The PDK used here is IHP SG13G2 with a modified .lib file: the timing, capacitance and power values were changed, while the .lef, .gds and wire RC files are unchanged. All results below are for the modified .lib, and differ from what the original PDK gives.

`src/rtl/ro_puf_pkg.sv`:
```
// Shared types for the RO PUF read side.
// FSM state encoding and tie-retry limit.
package ro_puf_pkg;

    typedef enum logic [2:0] {
        ST_IDLE,
        ST_SETTLE,
        ST_MEASURE,
        ST_COMPARE,
        ST_HOLD
    } state_t;

    localparam int MAX_TIE_RETRY = 3;

endpackage

```
`src/rtl/ro_response_reader_if.sv`:
```
// Request/response bundle between the challenge source and the reader.
// master = challenge source / consumer, slave = ro_response_reader.
interface ro_response_reader_if #(
    parameter int CHAL_W = 8,
    parameter int CNT_W  = 16
);
    logic              start;
    logic [CHAL_W-1:0] challenge;
    logic              busy;
    logic              resp;
    logic              resp_tie;
    logic              resp_valid;
    logic              resp_ack;
    logic [CNT_W-1:0]  count_a;
    logic [CNT_W-1:0]  count_b;

    modport master (
        output start, challenge, resp_ack,
        input  busy, resp, resp_tie, resp_valid, count_a, count_b
    );

    modport slave (
        input  start, challenge, resp_ack,
        output busy, resp, resp_tie, resp_valid, count_a, count_b
    );

endinterface

```
`src/rtl/ro_edge_counter.sv`:
```
// Per-chain edge counter: 2-FF synchronizer, rising-edge detect,
// saturating counter with synchronous clear and count enable.
module ro_edge_counter #(
    parameter int CNT_W = 16
) (
    input  logic             clk,
    input  logic             rst,
    input  logic             ro,
    input  logic             clr,
    input  logic             en,
    output logic [CNT_W-1:0] cnt
);

    logic [2:0] sync;
    logic       rise;

    // sync[1:0] is the synchronizer, sync[2] the previous synced level
    always_ff @(posedge clk) begin
        if (rst) sync <= '0;
        else     sync <= {sync[1:0], ro};
    end

    assign rise = sync[1] & ~sync[2];

    // count detected edges, holding at all-ones instead of wrapping
    always_ff @(posedge clk) begin
        if (rst || clr)
            cnt <= '0;
        else if (en && rise && (cnt != '1))
            cnt <= cnt + 1'b1;
    end

endmodule

```
`src/rtl/ro_response_reader.sv`:
```
// RO PUF read side: settle, count both chains, compare, hand off RESP.
// Build option: define RO_TIE_RETRY_EN to re-measure on ties (up to 3x).
module ro_response_reader #(
    parameter int CHAL_W = 8,
    parameter int CNT_W  = 16,
    parameter int SETTLE = 16,
    parameter int WINDOW = 4096
) (
    input  logic              clk,
    input  logic              rst,
    ro_response_reader_if.slave bus,
    output logic [CHAL_W-1:0] ro_sel,
    output logic              ro_en,
    input  logic              ro_a,
    input  logic              ro_b
);
    import ro_puf_pkg::*;

    localparam int TMAX  = (SETTLE > WINDOW) ? SETTLE : WINDOW;
    localparam int TMR_W = $clog2(TMAX + 1);
    localparam logic [TMR_W-1:0] SETTLE_LD = TMR_W'(SETTLE - 1);
    localparam logic [TMR_W-1:0] WINDOW_LD = TMR_W'(WINDOW - 1);

    state_t           state;
    logic [TMR_W-1:0] timer;
    logic [CNT_W-1:0] cnt_a;
    logic [CNT_W-1:0] cnt_b;
    logic             cnt_clr;
    logic             cnt_en;

`ifdef RO_TIE_RETRY_EN
    localparam int RTY_W = $clog2(MAX_TIE_RETRY + 1);
    localparam logic [RTY_W-1:0] RETRY_MAX = RTY_W'(MAX_TIE_RETRY);
    logic [RTY_W-1:0] retry;
`endif

    // counters are held clear while settling and run only in the window
    assign cnt_clr = (state == ST_SETTLE);
    assign cnt_en  = (state == ST_MEASURE);

    ro_edge_counter #(.CNT_W(CNT_W)) u_cnt_a (
        .clk (clk),
        .rst (rst),
        .ro  (ro_a),
        .clr (cnt_clr),
        .en  (cnt_en),
        .cnt (cnt_a)
    );

    ro_edge_counter #(.CNT_W(CNT_W)) u_cnt_b (
        .clk (clk),
        .rst (rst),
        .ro  (ro_b),
        .clr (cnt_clr),
        .en  (cnt_en),
        .cnt (cnt_b)
    );

    // measurement sequencer with registered outputs
    always_ff @(posedge clk) begin
        if (rst) begin
            state          <= ST_IDLE;
            timer          <= '0;
            ro_sel         <= '0;
            ro_en          <= 1'b0;
            bus.busy       <= 1'b0;
            bus.resp       <= 1'b0;
            bus.resp_tie   <= 1'b0;
            bus.resp_valid <= 1'b0;
            bus.count_a    <= '0;
            bus.count_b    <= '0;
`ifdef RO_TIE_RETRY_EN
            retry          <= '0;
`endif
        end else begin
            unique case (state)
                ST_IDLE: begin
                    if (bus.start) begin
                        ro_sel      <= bus.challenge;
                        ro_en       <= 1'b1;
                        bus.busy    <= 1'b1;
                        bus.count_a <= '0;
                        bus.count_b <= '0;
                        timer       <= SETTLE_LD;
                        state       <= ST_SETTLE;
`ifdef RO_TIE_RETRY_EN
                        retry       <= '0;
`endif
                    end
                end
                ST_SETTLE: begin
                    if (timer == '0) begin
                        timer <= WINDOW_LD;
                        state <= ST_MEASURE;
                    end else begin
                        timer <= timer - 1'b1;
                    end
                end
                ST_MEASURE: begin
                    if (timer == '0) begin
                        ro_en <= 1'b0;
                        state <= ST_COMPARE;
                    end else begin
                        timer <= timer - 1'b1;
                    end
                end
                ST_COMPARE: begin
                    bus.count_a <= cnt_a;
                    bus.count_b <= cnt_b;
                    if (cnt_a != cnt_b) begin
                        bus.resp       <= (cnt_a > cnt_b);
                        bus.resp_tie   <= 1'b0;
                        bus.resp_valid <= 1'b1;
                        state          <= ST_HOLD;
`ifdef RO_TIE_RETRY_EN
                    end else if (retry < RETRY_MAX) begin
                        retry <= retry + 1'b1;
                        ro_en <= 1'b1;
                        timer <= SETTLE_LD;
                        state <= ST_SETTLE;
`endif
                    end else begin
                        bus.resp       <= 1'b0;
                        bus.resp_tie   <= 1'b1;
                        bus.resp_valid <= 1'b1;
                        state          <= ST_HOLD;
                    end
                end
                ST_HOLD: begin
                    if (bus.resp_ack) begin
                        bus.resp_valid <= 1'b0;
                        bus.busy       <= 1'b0;
                        state          <= ST_IDLE;
                    end
                end
                default: state <= ST_IDLE;
            endcase
        end
    end

endmodule

```
`src/flat_wrapper.sv`:
```
// flat-port wrapper written by rule: the top's interface ports become plain ports
module ro_response_reader_flat import ro_puf_pkg::*;
#(
    parameter int CHAL_W = 8,
    parameter int CNT_W  = 16,
    parameter int SETTLE = 16,
    parameter int WINDOW = 4096
)
  (clk, rst, ro_sel, ro_en, ro_a, ro_b, bus_start, bus_challenge, bus_resp_ack, bus_busy, bus_resp, bus_resp_tie, bus_resp_valid, bus_count_a, bus_count_b);
  ro_response_reader_if #(.CHAL_W(CHAL_W), .CNT_W(CNT_W)) bus_i ();
  input  logic clk;
  input  logic rst;
  output logic [CHAL_W-1:0] ro_sel;
  output logic ro_en;
  input  logic ro_a;
  input  logic ro_b;
  input wire logic [$bits(bus_i.start)-1:0] bus_start;
  input wire logic [$bits(bus_i.challenge)-1:0] bus_challenge;
  input wire logic [$bits(bus_i.resp_ack)-1:0] bus_resp_ack;
  output wire logic [$bits(bus_i.busy)-1:0] bus_busy;
  output wire logic [$bits(bus_i.resp)-1:0] bus_resp;
  output wire logic [$bits(bus_i.resp_tie)-1:0] bus_resp_tie;
  output wire logic [$bits(bus_i.resp_valid)-1:0] bus_resp_valid;
  output wire logic [$bits(bus_i.count_a)-1:0] bus_count_a;
  output wire logic [$bits(bus_i.count_b)-1:0] bus_count_b;
  assign bus_i.start = bus_start;
  assign bus_i.challenge = bus_challenge;
  assign bus_i.resp_ack = bus_resp_ack;
  assign bus_busy = bus_i.busy;
  assign bus_resp = bus_i.resp;
  assign bus_resp_tie = bus_i.resp_tie;
  assign bus_resp_valid = bus_i.resp_valid;
  assign bus_count_a = bus_i.count_a;
  assign bus_count_b = bus_i.count_b;
  ro_response_reader #(.CHAL_W(CHAL_W), .CNT_W(CNT_W), .SETTLE(SETTLE), .WINDOW(WINDOW)) u_core (.clk(clk), .rst(rst), .bus(bus_i), .ro_sel(ro_sel), .ro_en(ro_en), .ro_a(ro_a), .ro_b(ro_b));
endmodule
```
`config.mk`:
```
export PLATFORM = ihp-sg13g2
export DESIGN_NAME = ro_response_reader_flat
export DESIGN_NICKNAME = d
export VERILOG_FILES = /design/src/rtl/ro_puf_pkg.sv /design/src/rtl/ro_response_reader_if.sv /design/src/rtl/ro_edge_counter.sv /design/src/rtl/ro_response_reader.sv /design/src/flat_wrapper.sv
export SDC_FILE = /design/constraint.sdc
export NUM_CORES = 1
export LEC_CHECK = 0
export BUFFER_PORTS_ARGS = -buffer_cell sg13g2_buf_4
export CAP_MARGIN = 20
export CORE_UTILIZATION = 54
export CTS_BUF_LIST = sg13g2_buf_8
export DETAILED_ROUTE_END_ITERATION = 8
export GPL_ROUTABILITY_DRIVEN = 0
export LIB_FILES = /design/modified/sg13g2_stdcell_typ_1p20V_25C.lib
export PLACE_DENSITY = 0.88
export SYNTH_ARGS = -nofsm -noshare
export SYNTH_HDL_FRONTEND = slang
export SYNTH_SLANG_ARGS = --single-unit
```
`constraint.sdc`:
```
create_clock -name clk -period 1.3 [get_ports clk]
set_input_delay 0.065 -clock clk [delete_from_list [all_inputs] [get_ports clk]]
set_output_delay 0.065 -clock clk [all_outputs]
set_load 0.1 [all_outputs]
```
`ihp-sg13g2_excerpts/config.mk`:
```
# Some lines of ihp-sg13g2/config.mk
# A value set with ?= is a default, which the design's own settings replace.
export DONT_USE_CELLS += \
sg13g2_lgcp_1 \
sg13g2_sighold \
sg13g2_slgcp_1 \
sg13g2_dfrbp_2
export MIN_ROUTING_LAYER    ?= Metal2
export MAX_ROUTING_LAYER    ?= Metal5
```
`ihp-sg13g2_excerpts/tech.lef`:
```
# Some lines of ihp-sg13g2/lef/sg13g2_tech.lef
LAYER Metal1
  TYPE ROUTING ;
  DIRECTION HORIZONTAL ;
  PITCH 0.42 ;
  WIDTH 0.16 ;
END Metal1
LAYER Metal2
  TYPE ROUTING ;
  DIRECTION VERTICAL ;
  PITCH 0.48 ;
  WIDTH 0.20 ;
END Metal2
LAYER Metal3
  TYPE ROUTING ;
  DIRECTION HORIZONTAL ;
  PITCH 0.42 ;
  WIDTH 0.20 ;
END Metal3
LAYER Metal4
  TYPE ROUTING ;
  DIRECTION VERTICAL ;
  PITCH 0.48 ;
  WIDTH 0.20 ;
END Metal4
LAYER Metal5
  TYPE ROUTING ;
  DIRECTION HORIZONTAL ;
  PITCH 0.42 ;
  WIDTH 0.20 ;
END Metal5
# Some lines of ihp-sg13g2/lef/sg13g2_stdcell.lef
SITE CoreSite
  CLASS CORE ;
  SIZE 0.48 BY 3.78 ;
END CoreSite
```
`ihp-sg13g2_excerpts/setRC.tcl`:
```
# Some lines of ihp-sg13g2/setRC.tcl
# Resistance in kohm and capacitance in pF, per um of wire. Final timing uses extracted values instead.
set_layer_rc -layer Metal2 -resistance 2.53519E-03 -capacitance 1.69121E-04
set_layer_rc -layer Metal3 -resistance 1.54329E-03 -capacitance 1.82832E-04
set_layer_rc -layer Metal4 -resistance 6.31424E-04 -capacitance 1.66454E-04
set_layer_rc -layer Metal5 -resistance 6.84051E-04 -capacitance 8.57431E-05
set_wire_rc -signal -resistance 2.07259E-03 -capacitance 1.73072E-04
set_wire_rc -clock -resistance 2.48603E-03 -capacitance 1.44812E-04
```
`ihp-sg13g2_excerpts/modified/cells.lib`:
```
/* Modified .lib (not the original IHP SG13G2 values) */
/* Excerpt of the modified library that the flow read. Cells: for some kinds of gate, the type with
   the most total area after synthesis. It also covers part of the worst setup path after layout.
   Some of that path's arcs have their delay table, with only the index points near the path's slews
   and loads. Of an arc's conditions, only those that set its delay on the path are kept. Further
   tables are examples, with their first few index points only. Other cells, attributes and tables
   are omitted. */
/* /design/modified/sg13g2_stdcell_typ_1p20V_25C.lib (modified) */
library (sg13g2_stdcell_typ_1p20V_25C) {
  delay_model : table_lookup;
  capacitive_load_unit (1,pf);
  leakage_power_unit : "1pW";
  time_unit : "1ns";
  voltage_unit : "1V";
  nom_voltage : 1.2;
  power_lut_template (POWER_7x7ds1) {
    variable_1 : input_transition_time;
    variable_2 : total_output_net_capacitance;
  }
  lu_table_template (TIMING_DELAY_7x7ds1) {
    variable_1 : input_net_transition;
    variable_2 : total_output_net_capacitance;
  }
  power_lut_template (passive_POWER_7x1ds1) {
    variable_1 : input_transition_time;
  }
  cell (sg13g2_a21o_1) {
    area : 12.7008;
    pin (X) {
      direction : "output";
      function : "((A1*A2)+B1)";
      timing () {
        related_pin : "A1";
        timing_sense : positive_unate;
        timing_type : combinational;
        when : "!B1";
        cell_rise (TIMING_DELAY_7x7ds1) {
          index_1 ("0.0186, 0.0966, 0.174");
          index_2 ("0.001, 0.0234, 0.039");
          values ( \
            "0.0864225, 0.162062, 0.209156", \
            "0.124808, 0.200581, 0.247653", \
            "0.152012, 0.228986, 0.276094" \
          );
        }
      }
      timing () {
        related_pin : "B1";
        timing_sense : positive_unate;
        timing_type : combinational;
        when : "(A1 * !A2)";
        cell_rise (TIMING_DELAY_7x7ds1) {
          index_1 ("0.0966, 0.174");
          index_2 ("0.001, 0.0234, 0.039");
          values ( \
            "0.093035, 0.165633, 0.212078", \
            "0.115774, 0.190869, 0.237333" \
          );
        }
      }
    }
    pin (A1) {
      direction : "input";
      capacitance : 0.00260888;
      rise_capacitance : 0.00260158;
      fall_capacitance : 0.00261618;
    }
    pin (A2) {
      direction : "input";
      capacitance : 0.00269505;
      rise_capacitance : 0.00273733;
      fall_capacitance : 0.00265275;
    }
    pin (B1) {
      direction : "input";
      capacitance : 0.00252636;
      rise_capacitance : 0.00258812;
      fall_capacitance : 0.00246462;
    }
  }
  cell (sg13g2_a21o_2) {
    area : 14.5152;
    pin (X) {
      direction : "output";
      function : "((A1*A2)+B1)";
      timing () {
        related_pin : "A1";
        timing_sense : positive_unate;
        timing_type : combinational;
        when : "!B1";
        cell_rise (TIMING_DELAY_7x7ds1) {
          index_1 ("0.0186, 0.0966, 0.174");
          index_2 ("0.001, 0.0468");
          values ( \
            "0.0924191, 0.175204", \
            "0.132692, 0.216107", \
            "0.16187, 0.246819" \
          );
        }
      }
    }
    pin (A1) {
      direction : "input";
      capacitance : 0.00278278;
      rise_capacitance : 0.00275005;
      fall_capacitance : 0.00281552;
    }
    pin (A2) {
      direction : "input";
      capacitance : 0.00277668;
      rise_capacitance : 0.00280267;
      fall_capacitance : 0.0027507;
    }
    pin (B1) {
      direction : "input";
      capacitance : 0.00263859;
      rise_capacitance : 0.00268346;
      fall_capacitance : 0.00259372;
    }
  }
  cell (sg13g2_a21oi_1) {
    area : 9.072;
    cell_leakage_power : 105.319;
    pin (Y) {
      direction : "output";
      function : "!((A1*A2)+B1)";
      internal_power () {
        related_pin : "B1";
        rise_power (POWER_7x7ds1) {
          index_1 ("0.0186, 0.0966");
          index_2 ("0.001, 0.0234");
          values ( \
            "0.00390246, 0.00468108", \
            "0.00379902, 0.00424802" \
          );
        }
      }
    }
    pin (A1) {
      direction : "input";
      capacitance : 0.00289336;
      rise_capacitance : 0.00286648;
      fall_capacitance : 0.00292024;
    }
    pin (A2) {
      direction : "input";
      capacitance : 0.00292751;
      rise_capacitance : 0.00297199;
      fall_capacitance : 0.00288303;
    }
    pin (B1) {
      direction : "input";
      capacitance : 0.00276316;
      rise_capacitance : 0.00283085;
      fall_capacitance : 0.00269548;
    }
  }
  cell (sg13g2_and4_1) {
    area : 14.5152;
    cell_leakage_power : 94.1836;
    pin (X) {
      direction : "output";
      function : "(A*B*C*D)";
    }
    pin (A) {
      direction : "input";
      capacitance : 0.00232237;
      rise_capacitance : 0.00230927;
      fall_capacitance : 0.00233548;
    }
    pin (B) {
      direction : "input";
      capacitance : 0.00244587;
      rise_capacitance : 0.00247965;
      fall_capacitance : 0.00241208;
    }
    pin (C) {
      direction : "input";
      capacitance : 0.00244137;
      rise_capacitance : 0.00248427;
      fall_capacitance : 0.00239846;
    }
    pin (D) {
      direction : "input";
      capacitance : 0.00244917;
      rise_capacitance : 0.00250132;
      fall_capacitance : 0.002397;
    }
  }
  cell (sg13g2_and4_2) {
    area : 16.3296;
    pin (X) {
      direction : "output";
      function : "(A*B*C*D)";
      timing () {
        related_pin : "A";
        timing_sense : positive_unate;
        timing_type : combinational;
        cell_rise (TIMING_DELAY_7x7ds1) {
          index_1 ("0.0186, 0.0966");
          index_2 ("0.001, 0.0468");
          values ( \
            "0.12093, 0.20551", \
            "0.148092, 0.232858" \
          );
        }
      }
    }
    pin (A) {
      direction : "input";
      capacitance : 0.0023262;
      rise_capacitance : 0.00231765;
      fall_capacitance : 0.00233475;
    }
    pin (B) {
      direction : "input";
      capacitance : 0.00244273;
      rise_capacitance : 0.00248109;
      fall_capacitance : 0.00240438;
    }
    pin (C) {
      direction : "input";
      capacitance : 0.00244058;
      rise_capacitance : 0.00248801;
      fall_capacitance : 0.00239315;
    }
    pin (D) {
      direction : "input";
      capacitance : 0.00244716;
      rise_capacitance : 0.00250381;
      fall_capacitance : 0.0023905;
    }
  }
  cell (sg13g2_buf_1) {
    area : 7.2576;
    cell_leakage_power : 84.9441;
    pin (X) {
      direction : "output";
      function : "A";
      timing () {
        related_pin : "A";
        timing_sense : positive_unate;
        timing_type : combinational;
        cell_rise (TIMING_DELAY_7x7ds1) {
          index_1 ("0.0966, 0.174, 0.3294");
          index_2 ("0.001, 0.0234");
          values ( \
            "0.0589118, 0.105952", \
            "0.0736895, 0.121253", \
            "0.0943647, 0.14392" \
          );
        }
      }
    }
    pin (A) {
      direction : "input";
      capacitance : 0.00208232;
      rise_capacitance : 0.00210931;
      fall_capacitance : 0.00205533;
    }
  }
  cell (sg13g2_dfrbpq_1) {
    area : 48.9888;
    cell_leakage_power : 296.099;
    pin (Q) {
      direction : "output";
      function : "IQ";
    }
    pin (CLK) {
      direction : "input";
      capacitance : 0.00360058;
      rise_capacitance : 0.00386016;
      fall_capacitance : 0.00329775;
      internal_power () {
        rise_power (passive_POWER_7x1ds1) {
          index_1 ("0.0186, 0.0966");
          values ( \
            "0.0115991, 0.0111935" \
          );
        }
      }
    }
    pin (D) {
      direction : "input";
      capacitance : 0.00184551;
      rise_capacitance : 0.00183239;
      fall_capacitance : 0.00185864;
    }
    pin (RESET_B) {
      direction : "input";
      capacitance : 0.00661266;
      rise_capacitance : 0.00662557;
      fall_capacitance : 0.00660189;
    }
    ff (IQ,IQN) {
      clear : "RESET_B'";
      clocked_on : "CLK";
      next_state : "D";
    }
  }
  cell (sg13g2_dfrbpq_2) {
    area : 50.8032;
    pin (Q) {
      direction : "output";
      function : "IQ";
      timing () {
        related_pin : "CLK";
        timing_sense : non_unate;
        timing_type : rising_edge;
        cell_fall (TIMING_DELAY_7x7ds1) {
          index_1 ("0.0186, 0.0966, 0.174");
          index_2 ("0.001, 0.0468");
          values ( \
            "0.186812, 0.256669", \
            "0.228898, 0.298675", \
            "0.257251, 0.327022" \
          );
        }
      }
    }
    pin (CLK) {
      direction : "input";
      capacitance : 0.00361278;
      rise_capacitance : 0.00387279;
      fall_capacitance : 0.00330942;
    }
    pin (D) {
      direction : "input";
      capacitance : 0.00185026;
      rise_capacitance : 0.00183733;
      fall_capacitance : 0.00186321;
    }
    pin (RESET_B) {
      direction : "input";
      capacitance : 0.00666994;
      rise_capacitance : 0.0066834;
      fall_capacitance : 0.00665872;
    }
    ff (IQ,IQN) {
      clear : "RESET_B'";
      clocked_on : "CLK";
      next_state : "D";
    }
  }
  cell (sg13g2_inv_1) {
    area : 5.4432;
    cell_leakage_power : 62.3732;
    pin (Y) {
      direction : "output";
      function : "!(A)";
      timing () {
        related_pin : "A";
        timing_sense : negative_unate;
        timing_type : combinational;
        cell_rise (TIMING_DELAY_7x7ds1) {
          index_1 ("0.0186, 0.0966");
          index_2 ("0.001, 0.0234");
          values ( \
            "0.0150122, 0.0619747", \
            "0.0290784, 0.0929867" \
          );
        }
      }
    }
    pin (A) {
      direction : "input";
      capacitance : 0.00266673;
      rise_capacitance : 0.00271486;
      fall_capacitance : 0.00261861;
    }
  }
  cell (sg13g2_mux2_1) {
    area : 18.144;
    cell_leakage_power : 145.34;
    pin (X) {
      direction : "output";
      function : "(!S*A0)+(S*A1)";
      timing () {
        related_pin : "A0";
        timing_sense : positive_unate;
        timing_type : combinational;
        cell_rise (TIMING_DELAY_7x7ds1) {
          index_1 ("0.0186, 0.0966, 0.174");
          index_2 ("0.001, 0.0234");
          values ( \
            "0.0715415, 0.135491", \
            "0.103701, 0.167952", \
            "0.125585, 0.190644" \
          );
        }
      }
    }
    pin (A0) {
      direction : "input";
      capacitance : 0.00294738;
      rise_capacitance : 0.00299239;
      fall_capacitance : 0.00290236;
    }
    pin (A1) {
      direction : "input";
      capacitance : 0.00305769;
      rise_capacitance : 0.00310251;
      fall_capacitance : 0.00301286;
    }
    pin (S) {
      direction : "input";
      capacitance : 0.00535333;
      rise_capacitance : 0.00540239;
      fall_capacitance : 0.00530427;
    }
  }
  cell (sg13g2_nand2_1) {
    area : 7.2576;
    cell_leakage_power : 51.9972;
    pin (Y) {
      direction : "output";
      function : "!(A*B)";
      timing () {
        related_pin : "A";
        timing_sense : negative_unate;
        timing_type : combinational;
        cell_rise (TIMING_DELAY_7x7ds1) {
          index_1 ("0.0186, 0.0966, 0.174");
          index_2 ("0.001, 0.0234, 0.039");
          values ( \
            "0.0254442, 0.0972835, 0.145708", \
            "0.0489503, 0.145055, 0.195206", \
            "0.0606808, 0.182905, 0.239046" \
          );
        }
      }
      internal_power () {
        related_pin : "B";
        rise_power (POWER_7x7ds1) {
          index_1 ("0.0186, 0.0966");
          index_2 ("0.001, 0.0234");
          values ( \
            "0.00214833, 0.00231082", \
            "0.00198032, 0.00216089" \
          );
        }
      }
    }
    pin (A) {
      direction : "input";
      capacitance : 0.00259734;
      rise_capacitance : 0.00263488;
      fall_capacitance : 0.0025598;
    }
    pin (B) {
      direction : "input";
      capacitance : 0.00268031;
      rise_capacitance : 0.00278643;
      fall_capacitance : 0.00257418;
    }
  }
  cell (sg13g2_nor2_1) {
    area : 7.2576;
    cell_leakage_power : 58.8757;
    pin (Y) {
      direction : "output";
      function : "!(A+B)";
    }
    pin (A) {
      direction : "input";
      capacitance : 0.00389207;
      rise_capacitance : 0.00385559;
      fall_capacitance : 0.00392855;
    }
    pin (B) {
      direction : "input";
      capacitance : 0.0037364;
      rise_capacitance : 0.00383075;
      fall_capacitance : 0.00364204;
    }
  }
  cell (sg13g2_nor3_2) {
    area : 16.3296;
    pin (Y) {
      direction : "output";
      function : "!(A+B+C)";
      timing () {
        related_pin : "A";
        timing_sense : negative_unate;
        timing_type : combinational;
        cell_rise (TIMING_DELAY_7x7ds1) {
          index_1 ("0.0186, 0.0966");
          index_2 ("0.001, 0.0468, 0.078");
          values ( \
            "0.0677258, 0.266278, 0.399474", \
            "0.0920437, 0.292815, 0.426493" \
          );
        }
      }
    }
    pin (A) {
      direction : "input";
      capacitance : 0.0073724;
      rise_capacitance : 0.0072882;
      fall_capacitance : 0.0074566;
    }
    pin (B) {
      direction : "input";
      capacitance : 0.0073623;
      rise_capacitance : 0.00736019;
      fall_capacitance : 0.0073644;
    }
    pin (C) {
      direction : "input";
      capacitance : 0.00713197;
      rise_capacitance : 0.00735123;
      fall_capacitance : 0.00691269;
    }
  }
  cell (sg13g2_o21ai_1) {
    area : 9.072;
    cell_leakage_power : 60.7872;
    pin (Y) {
      direction : "output";
      function : "!((A1+A2)*B1)";
      timing () {
        related_pin : "A1";
        timing_sense : negative_unate;
        timing_type : combinational;
        cell_rise (TIMING_DELAY_7x7ds1) {
          index_1 ("0.0186, 0.0966");
          index_2 ("0.001, 0.0234, 0.039");
          values ( \
            "0.0614942, 0.205737, 0.304505", \
            "0.0877204, 0.235549, 0.334578" \
          );
        }
      }
    }
    pin (A1) {
      direction : "input";
      capacitance : 0.00448416;
      rise_capacitance : 0.00460736;
      fall_capacitance : 0.00436096;
    }
    pin (A2) {
      direction : "input";
      capacitance : 0.004443;
      rise_capacitance : 0.00469163;
      fall_capacitance : 0.00419437;
    }
    pin (B1) {
      direction : "input";
      capacitance : 0.00426881;
      rise_capacitance : 0.00438849;
      fall_capacitance : 0.00414912;
    }
  }
  cell (sg13g2_or3_1) {
    area : 12.7008;
    cell_leakage_power : 71.9346;
    pin (X) {
      direction : "output";
      function : "(A+B+C)";
      timing () {
        related_pin : "A";
        timing_sense : positive_unate;
        timing_type : combinational;
        cell_rise (TIMING_DELAY_7x7ds1) {
          index_1 ("0.0186, 0.0966");
          index_2 ("0.001, 0.0234, 0.039");
          values ( \
            "0.0684298, 0.140129, 0.186461", \
            "0.111769, 0.183886, 0.230176" \
          );
        }
      }
    }
    pin (A) {
      direction : "input";
      capacitance : 0.00303525;
      rise_capacitance : 0.00304763;
      fall_capacitance : 0.00302288;
    }
    pin (B) {
      direction : "input";
      capacitance : 0.00295733;
      rise_capacitance : 0.00300032;
      fall_capacitance : 0.00291433;
    }
    pin (C) {
      direction : "input";
      capacitance : 0.0028116;
      rise_capacitance : 0.00292429;
      fall_capacitance : 0.00269893;
    }
  }
  cell (sg13g2_tiehi) {
    area : 7.2576;
    cell_leakage_power : 37.743;
    pin (L_HI) {
      direction : "output";
      function : "1";
    }
  }
  cell (sg13g2_xnor2_1) {
    area : 14.5152;
    cell_leakage_power : 107.122;
    pin (Y) {
      direction : "output";
      function : "!(A^B)";
      timing () {
        related_pin : "A";
        timing_sense : non_unate;
        timing_type : combinational;
        cell_rise (TIMING_DELAY_7x7ds1) {
          index_1 ("0.0186, 0.0966");
          index_2 ("0.001, 0.0234, 0.039");
          values ( \
            "0.0500444, 0.171502, 0.254239", \
            "0.0753828, 0.201096, 0.284169" \
          );
        }
      }
    }
    pin (A) {
      direction : "input";
      capacitance : 0.00584666;
      rise_capacitance : 0.00588118;
      fall_capacitance : 0.00581214;
    }
    pin (B) {
      direction : "input";
      capacitance : 0.00529184;
      rise_capacitance : 0.00531399;
      fall_capacitance : 0.00526969;
    }
  }
}
```
The following results are with the modified .lib, not the original.
After elaboration in Yosys (flattened, before gate mapping)
Index checks and enable logic that the tools add are counted.
{"block": "classes", "n_reduce_logical": 19, "eq_ne": 12, "muxes": 20, "addsub": 3, "bitwise": 4, "order_cmp": 1}
{"op": "16-bit case mux with 2 select lines", "n": 2}
{"op": "13-bit 2-to-1 mux", "n": 3}
{"op": "13-bit case mux with 3 select lines", "n": 1}
{"op": "16-bit by 1-bit adder with 16-bit output, second input constant", "n": 2}
{"op": "16-bit != test, second input constant", "n": 2}
{"op": "16-bit greater-than comparator", "n": 1}
{"op": "16-bit 2-to-1 mux", "n": 1}
{"op": "16-bit != test", "n": 1}
{"op": "3-bit case mux with 5 select lines", "n": 1}
{"op": "13-bit zero test", "n": 1}
{"op": "13-bit by 1-bit subtractor with 13-bit output, second input constant", "n": 1}
{"op": "3-bit 2-to-1 mux", "n": 4}
{"op": "3-bit AND reduction", "n": 3}
{"op": "2-bit nonzero test", "n": 4}
{"op": "3-bit by 2-bit == test with 1-bit output, second input constant", "n": 2}
{"op": "2-bit != test, second input constant", "n": 3}
{"op": "1-bit case mux with 2 select lines", "n": 3}
{"op": "2-bit AND reduction", "n": 3}
{"op": "1-bit 2-to-1 mux", "n": 5}
{"op": "1-bit logical AND", "n": 4}
{"op": "2-bit by 1-bit != test with 1-bit output, second input constant", "n": 2}
{"op": "4-bit AND reduction", "n": 1}
{"op": "3-bit by 1-bit == test with 1-bit output, second input constant", "n": 1}
{"op": "3-bit == test, second input constant", "n": 1}
{"op": "5 further kinds", "n": 7}
{"block": "totals", "word_cells": 73, "ff_bits": 99, "output_inout_bits": 45}

Depth between registers and ports, before layout
{"block": "depth", "ltp_word": 4, "ltp_mapped": 9, "mapped_depth_nobuf": 6}

Cells and area by module
From an unflattened synthesis, not the netlist that was laid out.
{"block": "unflattened", "hier_cells": 632, "area_unflattened_um2": 9872.0}
{"module": "ro_response_reader", "instances": 1, "cells_per_inst": 386, "area_each_um2": 5938.4, "seq_area_each_um2": 2988.3}
{"module": "ro_edge_counter", "instances": 2, "cells_per_inst": 123, "area_each_um2": 1966.8, "seq_area_each_um2": 930.8}

Worst setup path before layout
Ideal clock, no wire load.
{"block": "synth_path", "path_kind": "register -> register", "startpoint": "reg u_core.timer[0]", "endpoint": "reg u_core.timer[2]", "arrival_time_ps": 1117, "setup_ps": 159, "slack_ps": 24, "stages_incl_launch_ff": 9, "cell_sequence": "dfrbpq_1 > buf_16 > nor3_2 > nand4_1 > buf_4 > nor4_2 > nand2b_1 > o21ai_1 > a221oi_1"}
{"block": "synth_via", "elab_chain_len": 3}
{"element": "start, declared", "line": "ro_response_reader.sv:25", "rtl": "logic [TMR_W-1:0] timer;"}
{"element": "start signal, assigned", "line": "ro_response_reader.sv:96", "rtl": "timer <= timer - 1'b1;"}
{"element": "start signal, assigned", "line": "ro_response_reader.sv:104", "rtl": "timer <= timer - 1'b1;"}
{"element": "13-bit by 1-bit subtractor with 13-bit output or 13-bit zero test (tied branches)"}
{"element": "13-bit 2-to-1 mux, or another cell as far along", "line": "ro_response_reader.sv:100", "rtl": "if (timer == '0) begin"}
{"element": "13-bit case mux with 3 select lines or 3-bit AND reduction (tied branches)"}
Parallel ways exist; a longest one is shown, timed or not. The select of a mux whose other input is x is not followed.
A chain may end at the register's enable or synchronous reset.

Worst setup path in the final report
{"block": "layout_path", "startpoint": "reg u_core.timer[5]", "endpoint": "reg u_core.timer[1]"}
{"block": "layout_via", "elab_chain_len": 3}
{"element": "13-bit zero test *", "line": "ro_response_reader.sv:92, ro_response_reader.sv:100"}
{"element": "13-bit 2-to-1 mux or 2-bit != test (tied branches)"}
{"element": "13-bit case mux with 3 select lines or 3-bit AND reduction (tied branches)"}
Mark *: on every way between the ends. The rest lies on a longest branch, timed or not.

The excerpt's cells in the synthesized netlist
{"cell_type": "dfrbpq_1", "n": 99, "area_um2": 4849.9}
{"cell_type": "a21oi_1", "n": 62, "area_um2": 562.5}
{"cell_type": "nand2_1", "n": 71, "area_um2": 515.3}
{"cell_type": "nor2_1", "n": 49, "area_um2": 355.6}
{"cell_type": "buf_1", "n": 48, "area_um2": 348.4}
{"cell_type": "xnor2_1", "n": 19, "area_um2": 275.8}
{"cell_type": "o21ai_1", "n": 23, "area_um2": 208.7}
{"cell_type": "inv_1", "n": 26, "area_um2": 141.5}
{"cell_type": "and4_1", "n": 6, "area_um2": 87.1}
{"cell_type": "a21o_1", "n": 6, "area_um2": 76.2}
{"cell_type": "nor3_2", "n": 3, "area_um2": 49.0}
{"cell_type": "or3_1", "n": 3, "area_um2": 38.1}
{"cell_type": "mux2_1", "n": 2, "area_um2": 36.3}
{"cell_type": "tiehi", "n": 1, "area_um2": 7.3}
{"cell_type": "types not in the excerpt (23)", "n": 180, "area_um2": 2044.8}
{"cell_type": "all cells", "n": 598, "area_um2": 9596.3}

Cell delays on the worst setup path of the routed design
With extracted wires. A load is pins plus wire; the timer also models wire resistance, so a delay can differ from the table's value at that load.
{"block": "layout_path_start", "path_kind": "register -> register", "launch_clk_at_ns": 0.1549}
{"cell_type": "dfrbpq_2", "arc": "CLK to Q", "edges": "rise to fall", "wire_delay_in_ns": 0.0000, "input_slew_ns": 0.0240, "fanout": 4, "load_pF": 0.0332, "cell_delay_ns": 0.2385}
{"cell_type": "nor3_2", "arc": "A to Y", "edges": "fall to rise", "wire_delay_in_ns": 0.0002, "input_slew_ns": 0.0710, "fanout": 3, "load_pF": 0.0107, "cell_delay_ns": 0.1264}
{"cell_type": "buf_1", "arc": "A to X", "edges": "rise to rise", "wire_delay_in_ns": 0.0001, "input_slew_ns": 0.1010, "fanout": 1, "load_pF": 0.0058, "cell_delay_ns": 0.0698}
{"cell_type": "and4_2", "arc": "A to X", "edges": "rise to rise", "wire_delay_in_ns": 0.0001, "input_slew_ns": 0.0251, "fanout": 4, "load_pF": 0.0222, "cell_delay_ns": 0.1622}
{"cell_type": "a21o_1", "arc": "A1 to X", "edges": "rise to rise", "wire_delay_in_ns": 0.0004, "input_slew_ns": 0.0661, "fanout": 2, "load_pF": 0.0083, "cell_delay_ns": 0.1344}
{"cell_type": "a21o_2", "arc": "A1 to X", "edges": "rise to rise", "wire_delay_in_ns": 0.0001, "input_slew_ns": 0.0514, "fanout": 8, "load_pF": 0.0434, "cell_delay_ns": 0.1858}
{"cell_type": "a21o_1", "arc": "B1 to X", "edges": "rise to rise", "wire_delay_in_ns": 0.0007, "input_slew_ns": 0.1106, "fanout": 1, "load_pF": 0.0037, "cell_delay_ns": 0.1061}
{"cell_type": "a221oi_1", "arc": "B1 to Y", "edges": "rise to fall", "wire_delay_in_ns": 0.0000, "input_slew_ns": 0.0358, "fanout": 1, "load_pF": 0.0043, "cell_delay_ns": 0.0715}
{"block": "layout_path_end", "arrival_time_ns": 1.2514, "required_ns": 1.2998, "slack_ns": 0.0484}

The following results are with the modified .lib, not the original.
==> results.cfg <==
[worst_setup_path]
largest_incremental_delay_on_the_critical_path_ns = 0.24
worst-path-max-fanout = 8
critPathArrivalTime_ns = 1.25
worst-setup-path-type = reg2reg
reg2reg_setup_slack_ns = 0.05
setup.worst_path.start_class = register
worst_ep_required_time_ns = 1.30
cpLargestDelayFamily = compound AO/OA/AOI/OAI gates
path_cells = nor3_2, buf_1, and4_2, a21o_1, a21o_2, a21o_1, a221oi_1
path_common_cell = a21o_1
worst_path_max_delay_cell = dfrbpq_2
crit_buf_inv = 1
critical_path.endpoint_type = register

[run_status]
outcome = finished, violations left
failed_checks = fanout limit

[placement]
number_of_port_buffers = 58
postPlaceCellArea_sq_mm = 0.0112
dpl.hpwl_um = 14100
dp_cells = 781

[timing]
timing.slew.headroom_pct = 91.8
setup_repair_after_global_routing_missed_its_margin = true
final-setup-viol-count = 0
final.hold.worst_slack_ns = 0.0467
timing.final.max_slew_violations = 0
max_fanout_violation_count = 1
tightestPinTransition_ns = 0.205
final.min_clock_period_ns = 1.25
fin_worst_skew_ns = 0.00603
fmax_ghz = 0.799
period_share_pct = 96.3
finalHoldViolations = 0

[final_layout]
n_fill_cell = 758
ff_latch_area_sq_mm = 0.00486
antennaDiodeCount = 0
stdcell_count = 831
final_cell_area_sq_mm = 0.0119
final_util_pct = 69.9
multi_input_comb_area_sq_mm = 0.00407
finalNetCount = 834
flow.area_growth_from_synthesis_pct = 24.5
final_layout_size_suffix_gt1_share_pct = 15.3

[grt]
pin_count_of_the_biggest_net_entering_global_routing = 17
grtUsageTotal_pct = 8.85
grt_antenna_before_repair = 0
wire_length_of_the_first_global_routing_pass_um = 29200
globalRoute.totalOverflow = 0
vias_in_the_first_global_route = 4624

[clock_tree]
clock_sinks = 99
clkSlewWorstSetupHoldPaths_ns = 0.02
numCtsBuffers = 17
cts-htree-levels = 4
clock_tree_from_tritoncts = built
clock_latency_ns = 0.16
clk_path_buf_depth = 2
cts.root.buffer_cell = buf_8

[synth]
synth_area_sq_mm = 0.00960
synth.avg_cell_area_sq_um = 16.0
ys_seq_area_share_pct = 50.5
post_synthesis_sequential_element_count = 99
yosysWarnings = 1
synth-main-ff-cell = dfrbpq_1
post_synth_num_cell_types = 37
synth_cells = 598

[routing]
drc = 0
via_per_inst = 5.76
via_count = 4786
route.antenna.remaining_nets = 0
drt_first_pass_iters = 5
drt_first_iter_violations = 213
mean_routed_wirelength_per_cell_um = 22.6
routed_wirelength_um = 18800

[die]
ios = 59
n_tap_cell = 0
fp.dieH_um = 168
core.rowCount = 34
core_area_sq_mm = 0.0171
chipWidth_um = 168
dieArea_sq_mm = 0.0283
initial_utilization_pct = 56.2

[job]
cap_viol_max_count = 0

[pwr]
cellLeakagePower_nw = 263
cellPowerDensity_mw_per_mm2 = 658
vdd_drop_max_uv = 11800
finalPower_mw = 7.86

[hold_path]
holdCritPathClass = in2reg
final timing paths:
path,start,to,cells past startpoint
worst max-delay path,u_core.timer[5]$_SDFFE_PP0P_,u_core.timer[1]$_SDFFE_PP0P_,7
worst min-delay path,ro_b,u_core.u_cnt_b.sync[0]$_SDFF_PP0_,2
worst max register to register,u_core.timer[5]$_SDFFE_PP0P_,u_core.timer[1]$_SDFFE_PP0P_,7
worst min register to register,u_core.u_cnt_a.sync[0]$_SDFF_PP0_,u_core.u_cnt_a.sync[1]$_SDFF_PP0_,1
flip-flops by register name (all words and copies together) (netlist names):
signal	cells
u_core.bus.resp_valid	1
u_core.u_cnt_b.cnt	16
u_core.bus.resp_tie	1
u_core.bus.count_a	16
u_core.bus.count_b	16
u_core.bus.resp	1
u_core.u_cnt_a.sync	3
u_core.bus.busy	1
u_core.ro_en	1
u_core.ro_sel	8
u_core.u_cnt_b.sync	3
u_core.state	3
u_core.u_cnt_a.cnt	16
u_core.timer	13
per-layer routing:
layer	vias up	GRT usage, %	wire length, um
Metal5	-	0	31
Metal4	7	0.177	1030
Metal3	185	13.2	7910
Metal2	2152	23.2	9790
Metal1	2442	-	-
repair_timing:
| item | CTS | global route |
|---|---|---|
| setup buffers | 1 | 19 |
| resized for setup | 1 | 25 |
| hold buffers | 0 | 0 |
| endpoints found under the setup margin | 8 | 35 |
| pin swaps | 1 | 12 |
per-stage QoR:
step	setup TNS (ns)	setup WS, ns
after floorplan	0	0.0241
after global placement	0	0.0236
after detailed placement	-0.112	-0.0388
after CTS	0	0.00845
after global routing	-0.0273	-0.00831
final	0	0.0484
power breakdown:
part / switching, mW / total [mW] / internal (mW)
Sequential: 0.0517 / 4.53 / 4.48
Combinational: 0.513 / 0.909 / 0.397
Clock: 0.863 / 2.42 / 1.56
Total: 1.43 / 7.86 / 6.43
area by class of cell:
cell class	instances	share of cell area [%]
clock inverter	13	0.592
timing repair buffer	167	14.0
multi-input combinational	409	34.0
sequential	99	40.7
clock buffer	17	3.36
tie	99	6.01
inverter	27	1.25
worst reg2reg max path, delay by kind of cell, from the launching register on:
kind | cells | stage delay (ns)
flops | 1 | 0.24
simple gates | 2 | 0.29
buf+inv | 1 | 0.07
compound gates | 4 | 0.50
cell families after synthesis:
| kind of cell | count (synthesis) | synth area share [%] |
|---|---|---|
| AOI/OAI and AO/OA | 104 | 10.7 |
| muxes | 2 | 0.378 |
| buffers and inverters | 89 | 7.96 |
| xor gates and xnor gates | 37 | 5.60 |
| DFF | 99 | 50.5 |
| and+or+nand+nor | 266 | 24.7 |
| other | 1 | 0.0756 |
cell usage in the layout (no fill, tap or decap), types with 2 or more instances in the layout:
cell type / count
a221oi_1: 8
tiehi: 99
nor3_2: 7
o21ai_1: 23
and4_1: 5
nand3_1: 48
nor2_1: 49
a21o_1: 5
mux2_1: 2
a22oi_1: 2
dfrbpq_1: 92
nand4_1: 11
xor2_1: 18
xnor2_1: 19
buf_2: 16
nor4_2: 8
nor2b_1: 16
a21oi_2: 4
a21oi_1: 61
or4_1: 2
nor3_1: 15
inv_1: 39
nand2b_1: 14
buf_8: 18
nand2b_2: 2
buf_4: 58
and2_1: 6
dfrbpq_2: 7
or3_1: 3
nor4_1: 2
and3_1: 2
buf_1: 92
nand2_1: 70
cell usage after synthesis (all sizes together) (8+ instances only):
| cell | number | share of area [%] |
|---|---|---|
| buf | 62 | 6.4 |
| nor3 | 22 | 2.3 |
| o21ai | 23 | 2.2 |
| nand3 | 48 | 4.5 |
| nor4 | 10 | 1.6 |
| a221oi | 8 | 1.2 |
| nor2b | 16 | 1.5 |
| nand4 | 11 | 1.2 |
| xnor2 | 19 | 2.9 |
| nor2 | 50 | 3.8 |
| a21oi | 65 | 6.3 |
| xor2 | 18 | 2.7 |
| nand2b | 16 | 1.6 |
| nand2 | 71 | 5.4 |
| dfrbpq | 99 | 51 |
| inv | 27 | 1.6 |
(Power assumes the default switching activity.)
